$ cat config.mk
export PLATFORM = asap7
export DESIGN_NAME = mem_bus_arbiter
export DESIGN_NICKNAME = d
export VERILOG_FILES = /design/src/rtl/mem_bus_arbiter.sv
export SDC_FILE = /design/constraint.sdc
export NUM_CORES = 1
export LEC_CHECK = 0
export BUFFER_PORTS_ARGS = -buffer_cell BUFx2_ASAP7_75t_R
export CAP_MARGIN = 20
export CORE_AREA = 1 1 14.8 15
export CORNER = BC
export CTS_BUF_LIST = BUFx4_ASAP7_75t_R
export DETAILED_ROUTE_END_ITERATION = 8
export DIE_AREA = 0 0 15.8 16
export PLACE_DENSITY_LB_ADDON = 0.3
export SETUP_SLACK_MARGIN = 30.0
export SYNTH_ARGS = -nofsm -noshare
export SYNTH_HDL_FRONTEND = slang
export SYNTH_SLANG_ARGS = --single-unit
$ cat constraint.sdc
# times in ps, capacitances in fF
create_clock -name clock -period 510 [get_ports clock]
set_input_delay 51 -clock clock [delete_from_list [all_inputs] [get_ports clock]]
set_output_delay 51 -clock clock [all_outputs]
set_load 1 [all_outputs]
$ cat src/rtl/mem_bus_arbiter.sv
`default_nettype none
// ============================================================================
//  Module      : mem_bus_arbiter
//  Description : Grants the single-ported main memory command port to the
//                icache or dcache (dcache priority, starvation override for
//                the icache), tracks which requester owns each outstanding
//                load tag and routes returning tag/data only to its owner.
//                Optional statistics counters: define MEM_ARB_STATS_EN.
//  Revision    : 1.0 - initial release
// ============================================================================
module mem_bus_arbiter #(
    parameter int XLEN         = 32,
    parameter int N_TAGS       = 16,
    parameter int STARVE_LIMIT = 8,
    localparam int c_TAG_W     = $clog2(N_TAGS)
) (
    input  logic               clock,
    input  logic               reset,
    input  logic [1:0]         icache2arb_command,
    input  logic [XLEN-1:0]    icache2arb_addr,
    input  logic [1:0]         dcache2arb_command,
    input  logic [XLEN-1:0]    dcache2arb_addr,
    input  logic [63:0]        dcache2arb_data,
    input  logic [c_TAG_W-1:0] mem2arb_response,
    input  logic [63:0]        mem2arb_data,
    input  logic [c_TAG_W-1:0] mem2arb_tag,
    output logic [1:0]         arb2mem_command,
    output logic [XLEN-1:0]    arb2mem_addr,
    output logic [63:0]        arb2mem_data,
    output logic [c_TAG_W-1:0] arb2icache_response,
    output logic [c_TAG_W-1:0] arb2icache_tag,
    output logic [63:0]        arb2icache_data,
    output logic [c_TAG_W-1:0] arb2dcache_response,
    output logic [c_TAG_W-1:0] arb2dcache_tag,
    output logic [63:0]        arb2dcache_data,
    output logic               icache_grant,
    output logic [c_TAG_W:0]   outstanding_count,
    output logic               tag_error
`ifdef MEM_ARB_STATS_EN
    ,
    output logic [31:0]        icache_accept_cnt,
    output logic [31:0]        dcache_accept_cnt,
    output logic [31:0]        starve_override_cnt
`endif
);

    localparam logic [1:0] c_BUS_NONE  = 2'd0;
    localparam logic [1:0] c_BUS_LOAD  = 2'd1;
    localparam logic [1:0] c_BUS_STORE = 2'd2;

    localparam int                  c_STARVE_W   = $clog2(STARVE_LIMIT + 1);
    localparam logic [c_STARVE_W-1:0] c_STARVE_MAX = c_STARVE_W'(STARVE_LIMIT);

    // Owner table: bit i of r_valid/r_owner describes tag i; owner 1 = dcache.
    // Entry 0 is never allocated so a zero tag always reads as "no entry".
    logic [N_TAGS-1:0]     r_valid;
    logic [N_TAGS-1:0]     r_owner;
    logic [N_TAGS-1:0]     w_valid_nxt;
    logic [N_TAGS-1:0]     w_owner_nxt;
    logic [c_STARVE_W-1:0] r_starve_cnt;
    logic [c_TAG_W:0]      r_count;
    logic [c_TAG_W:0]      w_pop;
    logic                  r_tag_error;

    logic w_i_req;
    logic w_d_req;
    logic w_starve_flag;
    logic w_grant_i;
    logic w_grant_d;
    logic w_accepted;
    logic w_alloc;
    logic w_ret_hit;
    logic w_ret_miss;
    logic w_overwrite;

    // The icache can only load; a store from it is ignored entirely.
    assign w_i_req       = (icache2arb_command == c_BUS_LOAD);
    assign w_d_req       = (dcache2arb_command == c_BUS_LOAD) ||
                           (dcache2arb_command == c_BUS_STORE);
    assign w_starve_flag = (r_starve_cnt == c_STARVE_MAX);
    assign w_grant_i     = w_i_req && (!w_d_req || w_starve_flag);
    assign w_grant_d     = w_d_req && !w_grant_i;
    assign w_accepted    = (mem2arb_response != '0);

    // Same-cycle command mux: memory sees the winner with no added latency.
    always_comb begin
        arb2mem_command = c_BUS_NONE;
        arb2mem_addr    = '0;
        if (w_grant_i) begin
            arb2mem_command = c_BUS_LOAD;
            arb2mem_addr    = icache2arb_addr;
        end else if (w_grant_d) begin
            arb2mem_command = dcache2arb_command;
            arb2mem_addr    = dcache2arb_addr;
        end
    end

    assign arb2mem_data        = dcache2arb_data;
    assign icache_grant        = w_grant_i;
    assign arb2icache_response = w_grant_i ? mem2arb_response : '0;
    assign arb2dcache_response = w_grant_d ? mem2arb_response : '0;

    // Only accepted loads create ownership; stores never come back.
    assign w_alloc     = w_accepted && (arb2mem_command == c_BUS_LOAD);
    assign w_ret_hit   = (mem2arb_tag != '0) &&  r_valid[mem2arb_tag];
    assign w_ret_miss  = (mem2arb_tag != '0) && !r_valid[mem2arb_tag];
    // Reusing a tag that is retiring in this same cycle is legitimate.
    assign w_overwrite = w_alloc && r_valid[mem2arb_response] &&
                         !(w_ret_hit && (mem2arb_tag == mem2arb_response));

    // Return routing uses the table as it stood before this edge.
    always_comb begin
        arb2icache_tag  = '0;
        arb2icache_data = '0;
        arb2dcache_tag  = '0;
        arb2dcache_data = '0;
        if (w_ret_hit) begin
            if (r_owner[mem2arb_tag]) begin
                arb2dcache_tag  = mem2arb_tag;
                arb2dcache_data = mem2arb_data;
            end else begin
                arb2icache_tag  = mem2arb_tag;
                arb2icache_data = mem2arb_data;
            end
        end
    end

    // Next table contents: retire first, then allocate so allocation wins.
    always_comb begin
        w_valid_nxt = r_valid;
        w_owner_nxt = r_owner;
        if (w_ret_hit) begin
            w_valid_nxt[mem2arb_tag] = 1'b0;
        end
        if (w_alloc) begin
            w_valid_nxt[mem2arb_response] = 1'b1;
            w_owner_nxt[mem2arb_response] = w_grant_d;
        end
        w_valid_nxt[0] = 1'b0;
        w_owner_nxt[0] = 1'b0;
    end

    // Popcount of the next table so the registered count tracks the table.
    always_comb begin
        w_pop = '0;
        for (int i = 1; i < N_TAGS; i++) begin
            w_pop = w_pop + {{c_TAG_W{1'b0}}, w_valid_nxt[i]};
        end
    end

    // Owner table, outstanding count and sticky tag error.
    always_ff @(posedge clock) begin
        if (reset) begin
            r_valid     <= '0;
            r_owner     <= '0;
            r_count     <= '0;
            r_tag_error <= 1'b0;
        end else begin
            r_valid <= w_valid_nxt;
            r_owner <= w_owner_nxt;
            r_count <= w_pop;
            if (w_ret_miss || w_overwrite) begin
                r_tag_error <= 1'b1;
            end
        end
    end

    // Starvation counter: counts denied icache cycles, holds on a rejected
    // grant so a forced grant stays forced until memory takes it.
    always_ff @(posedge clock) begin
        if (reset) begin
            r_starve_cnt <= '0;
        end else if (!w_i_req) begin
            r_starve_cnt <= '0;
        end else if (w_grant_i) begin
            if (w_accepted) begin
                r_starve_cnt <= '0;
            end
        end else if (r_starve_cnt != c_STARVE_MAX) begin
            r_starve_cnt <= r_starve_cnt + 1'b1;
        end
    end

    assign outstanding_count = r_count;
    assign tag_error         = r_tag_error;

`ifdef MEM_ARB_STATS_EN
    logic [31:0] r_i_acc_cnt;
    logic [31:0] r_d_acc_cnt;
    logic [31:0] r_ovr_cnt;

    // Saturating event counters for performance visibility.
    always_ff @(posedge clock) begin
        if (reset) begin
            r_i_acc_cnt <= '0;
            r_d_acc_cnt <= '0;
            r_ovr_cnt   <= '0;
        end else begin
            if (w_grant_i && w_accepted && (r_i_acc_cnt != '1)) begin
                r_i_acc_cnt <= r_i_acc_cnt + 32'd1;
            end
            if (w_grant_d && w_accepted && (r_d_acc_cnt != '1)) begin
                r_d_acc_cnt <= r_d_acc_cnt + 32'd1;
            end
            if (w_starve_flag && w_i_req && w_d_req && (r_ovr_cnt != '1)) begin
                r_ovr_cnt <= r_ovr_cnt + 32'd1;
            end
        end
    end

    assign icache_accept_cnt   = r_i_acc_cnt;
    assign dcache_accept_cnt   = r_d_acc_cnt;
    assign starve_override_cnt = r_ovr_cnt;
`endif

endmodule
`default_nettype wire

After elaboration in Yosys (flattened, before gate mapping):

Cells that the tools add are included.

* logic and storage cells: 90
* register bits: 42
* output and inout port bits: 249

* $add $sub $neg: 15
* muxes and demuxes: 30
* bitwise gates (word level): 4
* equality and inequality tests: 8
* reduce and logical (&&, ||, !) cells: 22
* order comparisons: 4

Operators by type and width (number)
* 64-bit two-way mux: 4
* 32-bit two-way mux: 2
* 5-bit by 1-bit adder with 5-bit output: 10
* 4-bit two-way mux: 9
* 16-bit two-way mux: 2
* 16-bit AND: 1
* 16-bit bitwise mux: 1
* 16-bit inverter: 1
* 16-bit bitwise OR: 1
* 1-bit binary-select mux with 4-bit select: 3
* 1-bit logical AND: 10
* 4-bit by 5-bit less-than comparator with 1-bit output (second input constant): 2
* 1-bit demux with 4-bit select: 2
* 4-bit by 1-bit >= comparator with 1-bit output (second input constant): 2
* 4-bit nonzero test: 2
* 2-bit by 1-bit == test with 1-bit output (second input constant): 3
* 4-bit by 1-bit adder with 5-bit output: 1
* 1-bit two-way mux: 5
* 3-bit by 1-bit adder with 4-bit output: 1
* 4-bit by 1-bit adder with 4-bit output (second input constant): 1
* 4-bit == test: 1
* 4-bit == test (second input constant): 1
* 1-bit zero test: 4
* 2-bit two-way mux: 2
* 10 further kinds: 12

Logic depth before layout (Yosys ltp):

Gate-level depths: netlist of the first run.

* depth after elaboration: 26
* gate-level depth with buffers: 21
* depth with buffers taken out: 20

Worst setup path after synthesis of the first run:

Ideal clock, no wire load.

* kind: register to register
* start: reg r_starve_cnt[0]
* end: reg r_count[2] (netlist: outstanding_count[2])
* path slack: 14.5 ps
* cell stages (with the launch flop): 21
* path buffers: 1
* data arrival time: 480.5 ps
* path through: DFFHQNx1 -> AND4x1 -> OAI21x1 -> INVx2 -> OA211x2 -> BUFx2 -> NAND2x1 -> NAND2x1 -> FAx1 -> INVx1 -> FAx1 -> INVx1 -> FAx1 -> INVx1 -> FAx1 -> INVx1 -> FAx1 -> FAx1 -> XNOR2x2 -> XNOR2x2 -> AND2x2

* elaborated cells between the ends (all ways): 24
* those cells by class: 14 x add/sub; 2 x eq/ne; 3 x mux; 5 x reduce/logical

RTL lines
* from (decl): line 60 `logic [c_STARVE_W-1:0] r_starve_cnt;`
* from (signal assigned): line 180 `r_starve_cnt <= r_starve_cnt + 1'b1;`
* 4-bit == test (*): line 80 `assign w_starve_flag = (r_starve_cnt == c_STARVE_MAX);`
* 1-bit logical OR (*): line 81 `assign w_grant_i = w_i_req && (!w_d_req || w_starve_flag);`
* 1-bit logical AND (*): line 81
* 1-bit zero test: line 82 `assign w_grant_d = w_d_req && !w_grant_i;`
* 1-bit logical AND: line 82
* 2-bit two-way mux: line 92 `end else if (w_grant_d) begin`
* 2-bit two-way mux (*): line 89 `if (w_grant_i) begin`
* 2-bit by 1-bit == test with 1-bit output (*): line 104 `assign w_alloc = w_accepted && (arb2mem_command == c_BUS_LOAD);`
* 1-bit logical AND (*): line 104
* 16-bit two-way mux (*): line 135 `if (w_alloc) begin`
* net w_valid_nxt[6]: line 58 `logic [N_TAGS-1:0] w_valid_nxt;`
* 5-bit by 1-bit adder with 5-bit output (*) (10 in a row): line 147 `w_pop = w_pop + {{c_TAG_W{1'b0}}, w_valid_nxt[i]};`
* to (signal assigned): line 161 `r_count <= w_pop;`
* to (decl): line 61 `logic [c_TAG_W:0] r_count;`

Mark *: on every way through the listed nets, which the timed path passes. The rest lies on a longest branch.
A chain may end at the register's enable or synchronous reset.

Worst setup path in the final report of the first run:

* start: reg r_starve_cnt[3]
* end: reg r_count[2] (netlist: outstanding_count[2])

* longest elaborated chain between the ends: 24

RTL lines (line)
* 4-bit == test (*): 80
* 1-bit logical OR (*): 81
* 1-bit logical AND (*): 81
* 1-bit zero test: 82
* 1-bit logical AND: 82
* 2-bit two-way mux: 92
* 2-bit two-way mux (*): 89
* 2-bit by 1-bit == test with 1-bit output (*): 104
* 1-bit logical AND (*): 104
* 16-bit two-way mux (*): 135
* net w_valid_nxt[1]: 58
* 1-bit by 1-bit adder with 2-bit output (*): 147
* 2-bit by 1-bit adder with 3-bit output (*): 147
* 3-bit by 1-bit adder with 4-bit output (*): 147
* 4-bit by 1-bit adder with 5-bit output (*): 147
* 5-bit by 1-bit adder with 5-bit output (*) (10 in a row): 147

Marked as above.

==> results of run 1 <==
[registers in the layout, indices dropped and copies added (netlist names)]
name	cells
r_valid	15
outstanding_count	4
tag_error	1
r_starve_cnt	4
r_owner	15
[per-layer routing]
layer | GRT usage | routed length (microns) | part of all wire
M5 | 0.07440 | 293 | 0.12
M4 | 0.09381 | 489 | 0.20
M6 | 0.01880 | 41 | 0.017
M7 | 0 | 0 | 0
M2 | 0.1995 | 719 | 0.30
M3 | 0.1680 | 850 | 0.36
[worst min-delay path: stages]
cell and delay, ps:
BUFx2_ASAP7_75t_R 12, AND3x1_ASAP7_75t_R 15, AND3x1_ASAP7_75t_R 13
[cells by family (layout without fill, tap and decap cells)]
group,count (synthesis),after routing,synth area share
simple gates,271,271,0.3868
compound gates,124,124,0.2178
buf+inv,157,406,0.1698
other cells,1,1,0.0006575
xor+xnor,8,8,0.01929
flops,39,39,0.1709
fa+ha+maj,12,12,0.03463
[cell usage after synthesis (all sizes together), types with 2 or more instances]
cell type / count / area [sq um]
NOR2: 14 / 1.225
MAJ: 2 / 0.2624
NOR3: 2 / 0.3208
FA: 10 / 2.041
DFFHQN: 39 / 11.37
OR3: 2 / 0.1750
AND2: 174 / 16.97
AND3: 19 / 1.662
INV: 50 / 2.202
OR2: 6 / 0.5249
OAI21: 2 / 0.2333
OA211: 22 / 2.566
AO22: 33 / 4.330
XOR2: 4 / 0.6415
NAND2: 49 / 4.287
AOI211: 3 / 0.5249
OR4: 3 / 0.3062
XNOR2: 4 / 0.6415
AO21: 30 / 2.624
OA21: 10 / 1.021
AO32: 4 / 0.4666
AOI21: 14 / 1.633
BUF: 107 / 9.098
[what timing repair did]
item	CTS	global route
endpoints found under the hold margin	0	0
hold buffers	0	0
setup buffers	1	8
pin swaps	1	17
endpoints found under the setup margin	1	1
resized for setup	0	4
[through the flow]
step / worst slack (ps) / power [mW] / instance area [sq um] / util / cells
after global routing: 15.33 / 0.3981 / 87.44 / 0.4611 / 963
after global placement: 16.44 / 0.3171 / 85.42 / 0.4505 / 945
after floorplan: 26.08 / 0.2617 / 66.73 / - / 612
after CTS: 31.00 / 0.3854 / 86.50 / 0.4562 / 955
after detailed placement: 14.43 / 0.3179 / 85.66 / 0.4517 / 946
final: 36.50 / 0.3840 / 87.44 / 0.4611 / 963
[power by group]
group / internal (mW) / switching [mW] / total [mW] / leakage (nW)
registers: 0.120 / 0.00182 / 0.122 / 6.41
logic: 0.106 / 0.0865 / 0.192 / 55.6
clock network: 0.0300 / 0.0400 / 0.0700 / 0.554
total: 0.256 / 0.128 / 0.384 / 62.5
[cells in the final DEF (no fill, tap or decap), types with 2 or more instances in the layout]
cell type and instances:
INVx1_ASAP7_75t_R 49, NOR3x1_ASAP7_75t_R 2, OA211x2_ASAP7_75t_R 22, AO22x1_ASAP7_75t_R 33, MAJx2_ASAP7_75t_R 2, OR4x1_ASAP7_75t_R 3
FAx1_ASAP7_75t_R 10, OA21x2_ASAP7_75t_R 10, DFFHQNx1_ASAP7_75t_R 39, AND2x2_ASAP7_75t_R 144, NAND2x2_ASAP7_75t_R 6, AOI211x1_ASAP7_75t_R 3
XNOR2x2_ASAP7_75t_R 4, INVx2_ASAP7_75t_R 2, AND3x1_ASAP7_75t_R 19, BUFx4_ASAP7_75t_R 6, AO21x1_ASAP7_75t_R 30, NOR2x1_ASAP7_75t_R 14
AO32x1_ASAP7_75t_R 4, OR3x1_ASAP7_75t_R 2, OR2x2_ASAP7_75t_R 6, AND2x4_ASAP7_75t_R 30, BUFx2_ASAP7_75t_R 325, AOI21x1_ASAP7_75t_R 14
BUFx3_ASAP7_75t_R 21, OAI21x1_ASAP7_75t_R 2, NAND2x1_ASAP7_75t_R 43, XOR2x2_ASAP7_75t_R 4
[area by class of cell]
cell class / instances / share of cell area
inverter: 50 / 0.02518
clock inverter: 2 / 0.001667
tap: 102 / 0.03402
multi-input combinational: 415 / 0.5053
timing repair buffer: 348 / 0.2963
tie: 1 / 0.0005002
clock buffer: 6 / 0.007003
sequential: 39 / 0.1301
[worst min path at each step]
stage                                        end  cells after the start
floorplan                 r_valid[12]$_SDFF_PP0_                      2
global placement           r_valid[2]$_SDFF_PP0_                      2
detailed placement         r_valid[1]$_SDFF_PP0_                      2
CTS                 r_starve_cnt[2]$_SDFFE_PP0P_                      3
global route        r_starve_cnt[2]$_SDFFE_PP0P_                      3
finish              r_starve_cnt[2]$_SDFFE_PP0P_                      3
==> impl_metrics.json, run 1 <==
{
  "status": "complete, no violations",
  "wirelength_microns": 2393,
  "crit_path_max_fanout": 4,
  "initial_utilization": 0.3509,
  "setup-violations-final": 0,
  "crit_end": "outstanding_count[2]$_SDFF_PP0_",
  "timing.max_cap.violations": 0,
  "yosys_warnings": 1,
  "io_buffer_count": 325,
  "max-clock-path-buffers": 2,
  "antenna_cells_inserted": 0,
  "reg2reg_setup_slack_ps": 37,
  "timing.slew.headroom": 0.4992,
  "fp.coreArea_sq_um": 189.6,
  "numClockSinks": 39,
  "grt_start_max_net_pins": 68,
  "sequential_fraction_of_the_synthesis_area": 0.1709,
  "period_share": 0.9284,
  "r2r_cells": 20,
  "critPathLaunchType": "flop",
  "post_drt_via_cell_ratio": 6.331,
  "ctsRootBufferMaster": "BUFx4_ASAP7_75t_R",
  "critical-path-top-cell-by-count": "FAx1_ASAP7_75t_R",
  "fin_nets": 1076,
  "drtAntennaViolNets": 0,
  "slowest_delay_ps": 46,
  "track_usage": 0.1083,
  "fillerInstances": 1047,
  "detailed_route_wire_length_per_cell_microns": 2.485,
  "die_area_sq_um": 252.8,
  "floorplan.rows": 51,
  "die_y_microns": 16,
  "remaining_drc_errors": 0,
  "holdCritPathClass": "in2reg",
  "syn_area_sq_um": 66.53,
  "crit_path_end_kind": "flop",
  "initialDrtViolationCount": 113,
  "minimum_hold_slack_ps": 36.08,
  "combined_area_of_the_multi_input_logic_cells_sq_um": 44.18,
  "critical_path_required_ps": 545,
  "worstSkewPairLatency_ps": 43,
  "path_delay_family": "adder cells",
  "final_layout_size_suffix_gt1_frac": 0.6841,
  "crit_cells": 20,
  "hold_path_startpoint": "icache2arb_command[0]",
  "synth-main-ff-cell": "DFFHQNx1_ASAP7_75t_R",
  "synth_cells": 612,
  "first_global_vias": 5936,
  "clock_tree.htree_level_count": 2,
  "number_of_top_level_pins": 455,
  "area.growth.synth_to_final_pct": 31.43,
  "grt_pass1_wl_microns": 3435,
  "die_w_microns": 15.80,
  "worst_pin_slew_ps": 160.3,
  "path_clk_slew_ps": 18,
  "worstPathCellList": "INVx1, AND4x2, OAI21x1, INVx2, OA21x2, NAND2x2, NAND2x1, FAx1, INVx1, FAx1, INVx1, FAx1, INVx1, FAx1, INVx1, FAx1, FAx1, XNOR2x2, XNOR2x2, AND2x2",
  "crit_slowest_cell": "FAx1_ASAP7_75t_R",
  "synth.net_count": 828,
  "number_of_cts_inserted_buffers": 5,
  "synth-seq-cells": 39,
  "vdd_drop_max_mv": 1.051,
  "crit_arrival_ps": 508,
  "post_synth.cell_area_avg_sq_um": 0.1087,
  "finalMaxSlewViolations": 0,
  "rsz_0062_raised_after_global_routing": "yes",
  "drtPass1Iterations": 4,
  "grt_remaining_overflow": 0,
  "vias": 6097,
  "gp_congestion": 0.6009,
  "final-seq-area_sq_um": 11.37,
  "synth_async_sr_flop_share": 0,
  "power.static_leakage_nw": 62.52,
  "max_freq_ghz": 2.112,
  "crit_path_start": "r_starve_cnt[3]$_SDFFE_PP0P_",
  "pwr_density_cell_nw_per_um2": 4392,
  "regToRegEndpoint": "outstanding_count[2]$_SDFF_PP0_",
  "worstReg2RegStart": "r_starve_cnt[3]$_SDFFE_PP0P_",
  "criticalPathCategory": "reg2reg",
  "final_hold_viol_count": 0,
  "total_negative_slack_for_setup_checks_ps": 0,
  "synth.distinct_cells": 38,
  "critPathBufInv": 6,
  "final.setup_skew_ps": 2.872,
  "placed_wire_length_estimate_after_detailed_placement_microns": 2107,
  "period_needed_ps": 473.5,
  "cts_tree": "built"
}
Power figures use the tool's default switching activity.
==> run 2, diff against run 1 <==
--- a/config.mk
+++ b/config.mk
@@ -7,11 +7,11 @@
 export LEC_CHECK = 0
 export BUFFER_PORTS_ARGS = -buffer_cell BUFx2_ASAP7_75t_R
 export CAP_MARGIN = 20
-export CORE_AREA = 1 1 14.8 15
+export CORE_ASPECT_RATIO = 1.4
+export CORE_UTILIZATION = 38
 export CORNER = BC
 export CTS_BUF_LIST = BUFx4_ASAP7_75t_R
 export DETAILED_ROUTE_END_ITERATION = 8
-export DIE_AREA = 0 0 15.8 16
 export PLACE_DENSITY_LB_ADDON = 0.3
 export SETUP_SLACK_MARGIN = 30.0
 export SYNTH_ARGS = -nofsm -noshare
==> run 2 against run 1 <==
Compared with the run above:
- total power fell by 0.88%
- utilization rose by 5.1 points
- sequential share of layout area barely moved
- maximum frequency barely moved
- register-to-register slack barely moved
- first-iteration DRC count rose by 27%
- via count rose by 2.1%
- wire length fell by 4.5%
- global-route usage rose by 0.63 points
==> impl_metrics.json, run 2 (same netlist as run 1, synthesis figures left out) <==
{
  "status": "complete, no violations",
  "worstSkewPairLatency_ps": 42,
  "critical-path-top-cell-by-count": "FAx1_ASAP7_75t_R",
  "path_delay_family": "adder cells",
  "period_share": 0.9289,
  "first_global_vias": 6063,
  "grt_remaining_overflow": 0,
  "vdd_drop_max_mv": 1.889,
  "crit_slowest_cell": "DFFHQNx1_ASAP7_75t_R",
  "final.setup_skew_ps": 2.096,
  "reg2reg_setup_slack_ps": 36,
  "gp_congestion": 0.6439,
  "crit_arrival_ps": 509,
  "worst_pin_slew_ps": 156.1,
  "holdCritPathClass": "in2reg",
  "placed_wire_length_estimate_after_detailed_placement_microns": 1987,
  "grt_pass1_wl_microns": 3339,
  "worstPathCellList": "AND4x2, OAI21x1, INVx2, OA21x2, NAND2x2, NAND2x1, FAx1, INVx1, FAx1, INVx1, FAx1, INVx1, FAx1, INVx1, FAx1, FAx1, XNOR2x2, XNOR2x2, AND2x2",
  "initialDrtViolationCount": 144,
  "crit_path_end_kind": "flop",
  "die_area_sq_um": 232.7,
  "number_of_cts_inserted_buffers": 5,
  "timing.max_cap.violations": 0,
  "final_layout_size_suffix_gt1_frac": 0.6837,
  "route.m4.wl_microns": 393,
  "detailed_route_wire_length_per_cell_microns": 2.340,
  "fin_nets": 1078,
  "remaining_drc_errors": 0,
  "numClockSinks": 39,
  "io_buffer_count": 325,
  "path_clk_slew_ps": 17,
  "grt_start_max_net_pins": 68,
  "period_needed_ps": 473.7,
  "r2r_cells": 19,
  "fp.coreArea_sq_um": 171.2,
  "m3_wirelength_microns": 983,
  "ctsRootBufferMaster": "BUFx4_ASAP7_75t_R",
  "post_drt_via_cell_ratio": 6.368,
  "finalMaxSlewViolations": 0,
  "cts_tree": "built",
  "drtAntennaViolNets": 0,
  "final_cell_count_no_fill": 977,
  "m2Wirelength_microns": 704,
  "slowest_delay_ps": 48,
  "max_freq_ghz": 2.111,
  "initial_utilization": 0.3886,
  "regToRegEndpoint": "outstanding_count[2]$_SDFF_PP0_",
  "critical_path_required_ps": 546,
  "drtPass1Iterations": 4,
  "pre_cts_ws_ps": 11.14,
  "holdBufCountCts": 0,
  "timing.slew.headroom": 0.5121,
  "critPathLaunchType": "flop",
  "hold_path_startpoint": "icache2arb_command[0]",
  "pwr_density_cell_nw_per_um2": 4338,
  "timing.hold.worst_endpoint": "r_starve_cnt[2]$_SDFFE_PP0P_",
  "die_y_microns": 17.66,
  "final_hold_viol_count": 0,
  "die_w_microns": 13.18,
  "track_usage": 0.1146,
  "area.growth.synth_to_final_pct": 31.91,
  "min_delay_path_depth": 3,
  "commonest_non_fill_non_tap_cell_in_the_layout": "BUFx2_ASAP7_75t_R",
  "final_critical_path_setup_slack_ps": 36.29,
  "floorplan.rows": 57,
  "worstReg2RegStart": "r_starve_cnt[0]$_SDFFE_PP0P_",
  "setup-violations-final": 0,
  "antenna_cells_inserted": 0,
  "clock_tree.htree_level_count": 2,
  "placed_cells_incl_taps": 956,
  "rsz_0062_raised_after_global_routing": "yes",
  "critPathBufInv": 5,
  "crit_path_max_fanout": 5,
  "wirelength_microns": 2286,
  "total_negative_slack_for_setup_checks_ps": 0,
  "number_of_top_level_pins": 455,
  "final_util": 0.5126,
  "max-clock-path-buffers": 2,
  "biggestRegsByFlops": "r_owner (15), r_valid (15)",
  "final_cell_mix": "BUFx2_ASAP7_75t_R (325), AND2x2_ASAP7_75t_R (144), INVx1_ASAP7_75t_R (49)",
  "vias": 6222,
  "power.static_leakage_nw": 62.32,
  "criticalPathCategory": "reg2reg"
}
-- run 2: worst register-to-register path, delay by kind of cell, from the launching register on --
| family | cells | stage delay (ps) |
|---|---|---|
| AOI/OAI and AO/OA | 2 | 38 |
| xor gates and xnor gates | 2 | 50 |
| adders and majority gates | 6 | 191 |
| buffers and inverters | 5 | 66 |
| DFF | 1 | 48 |
| and+or+nand+nor | 4 | 74 |
-- run 2: what timing repair did --
item / 4_1_cts / 5_1_grt
resized for setup: 0 / 3
pin swaps: 1 / 16
setup endpoints to repair: 1 / 1
setup buffers: 1 / 12
-- run 2: power breakdown --
| group | internal, mW | total, mW | switching, mW |
|---|---|---|---|
| registers | 0.120 | 0.122 | 0.00196 |
| logic | 0.105 | 0.192 | 0.0871 |
| clock network | 0.0259 | 0.0663 | 0.0405 |
| total | 0.251 | 0.381 | 0.129 |
-- run 2: final cells by class --
cell class,count,area (sq um)
clock buffer,5,0.5103
clock inverter,3,0.1895
fill,982,83.44
inverter,50,2.202
multi-input combinational,415,44.12
sequential,39,11.37
tap,114,3.324
tie,1,0.04374
timing repair buffer,350,26.00
-- run 2: worst max path at each step --
stage | start | cells past startpoint | endpoint
after floorplan | dcache2arb_command[1] | 20 | outstanding_count[2]$_SDFF_PP0_
after global placement | dcache2arb_command[0] | 20 | outstanding_count[2]$_SDFF_PP0_
after detailed placement | dcache2arb_command[0] | 20 | outstanding_count[2]$_SDFF_PP0_
after CTS | r_starve_cnt[3]$_SDFFE_PP0P_ | 20 | outstanding_count[2]$_SDFF_PP0_
after global routing | r_starve_cnt[0]$_SDFFE_PP0P_ | 19 | outstanding_count[2]$_SDFF_PP0_
final | r_starve_cnt[0]$_SDFFE_PP0P_ | 19 | outstanding_count[2]$_SDFF_PP0_
-- run 2: routing by layer --
metal,GRT usage,vias up
M7,0,-
M6,0.02793,2
M5,0.03688,68
M4,0.07770,151
M3,0.2195,560
M2,0.2140,3051
M1,-,2390
-- run 2: through the flow --
stage	instance area, sq um	hold slack, ps	power [mW]
floorplan	66.73	46.36	0.2617
global placement	85.60	47.91	0.3173
detailed placement	85.75	48.21	0.3179
CTS	86.53	36.80	0.3815
global route	87.76	36.86	0.3941
finish	87.76	37.04	0.3807
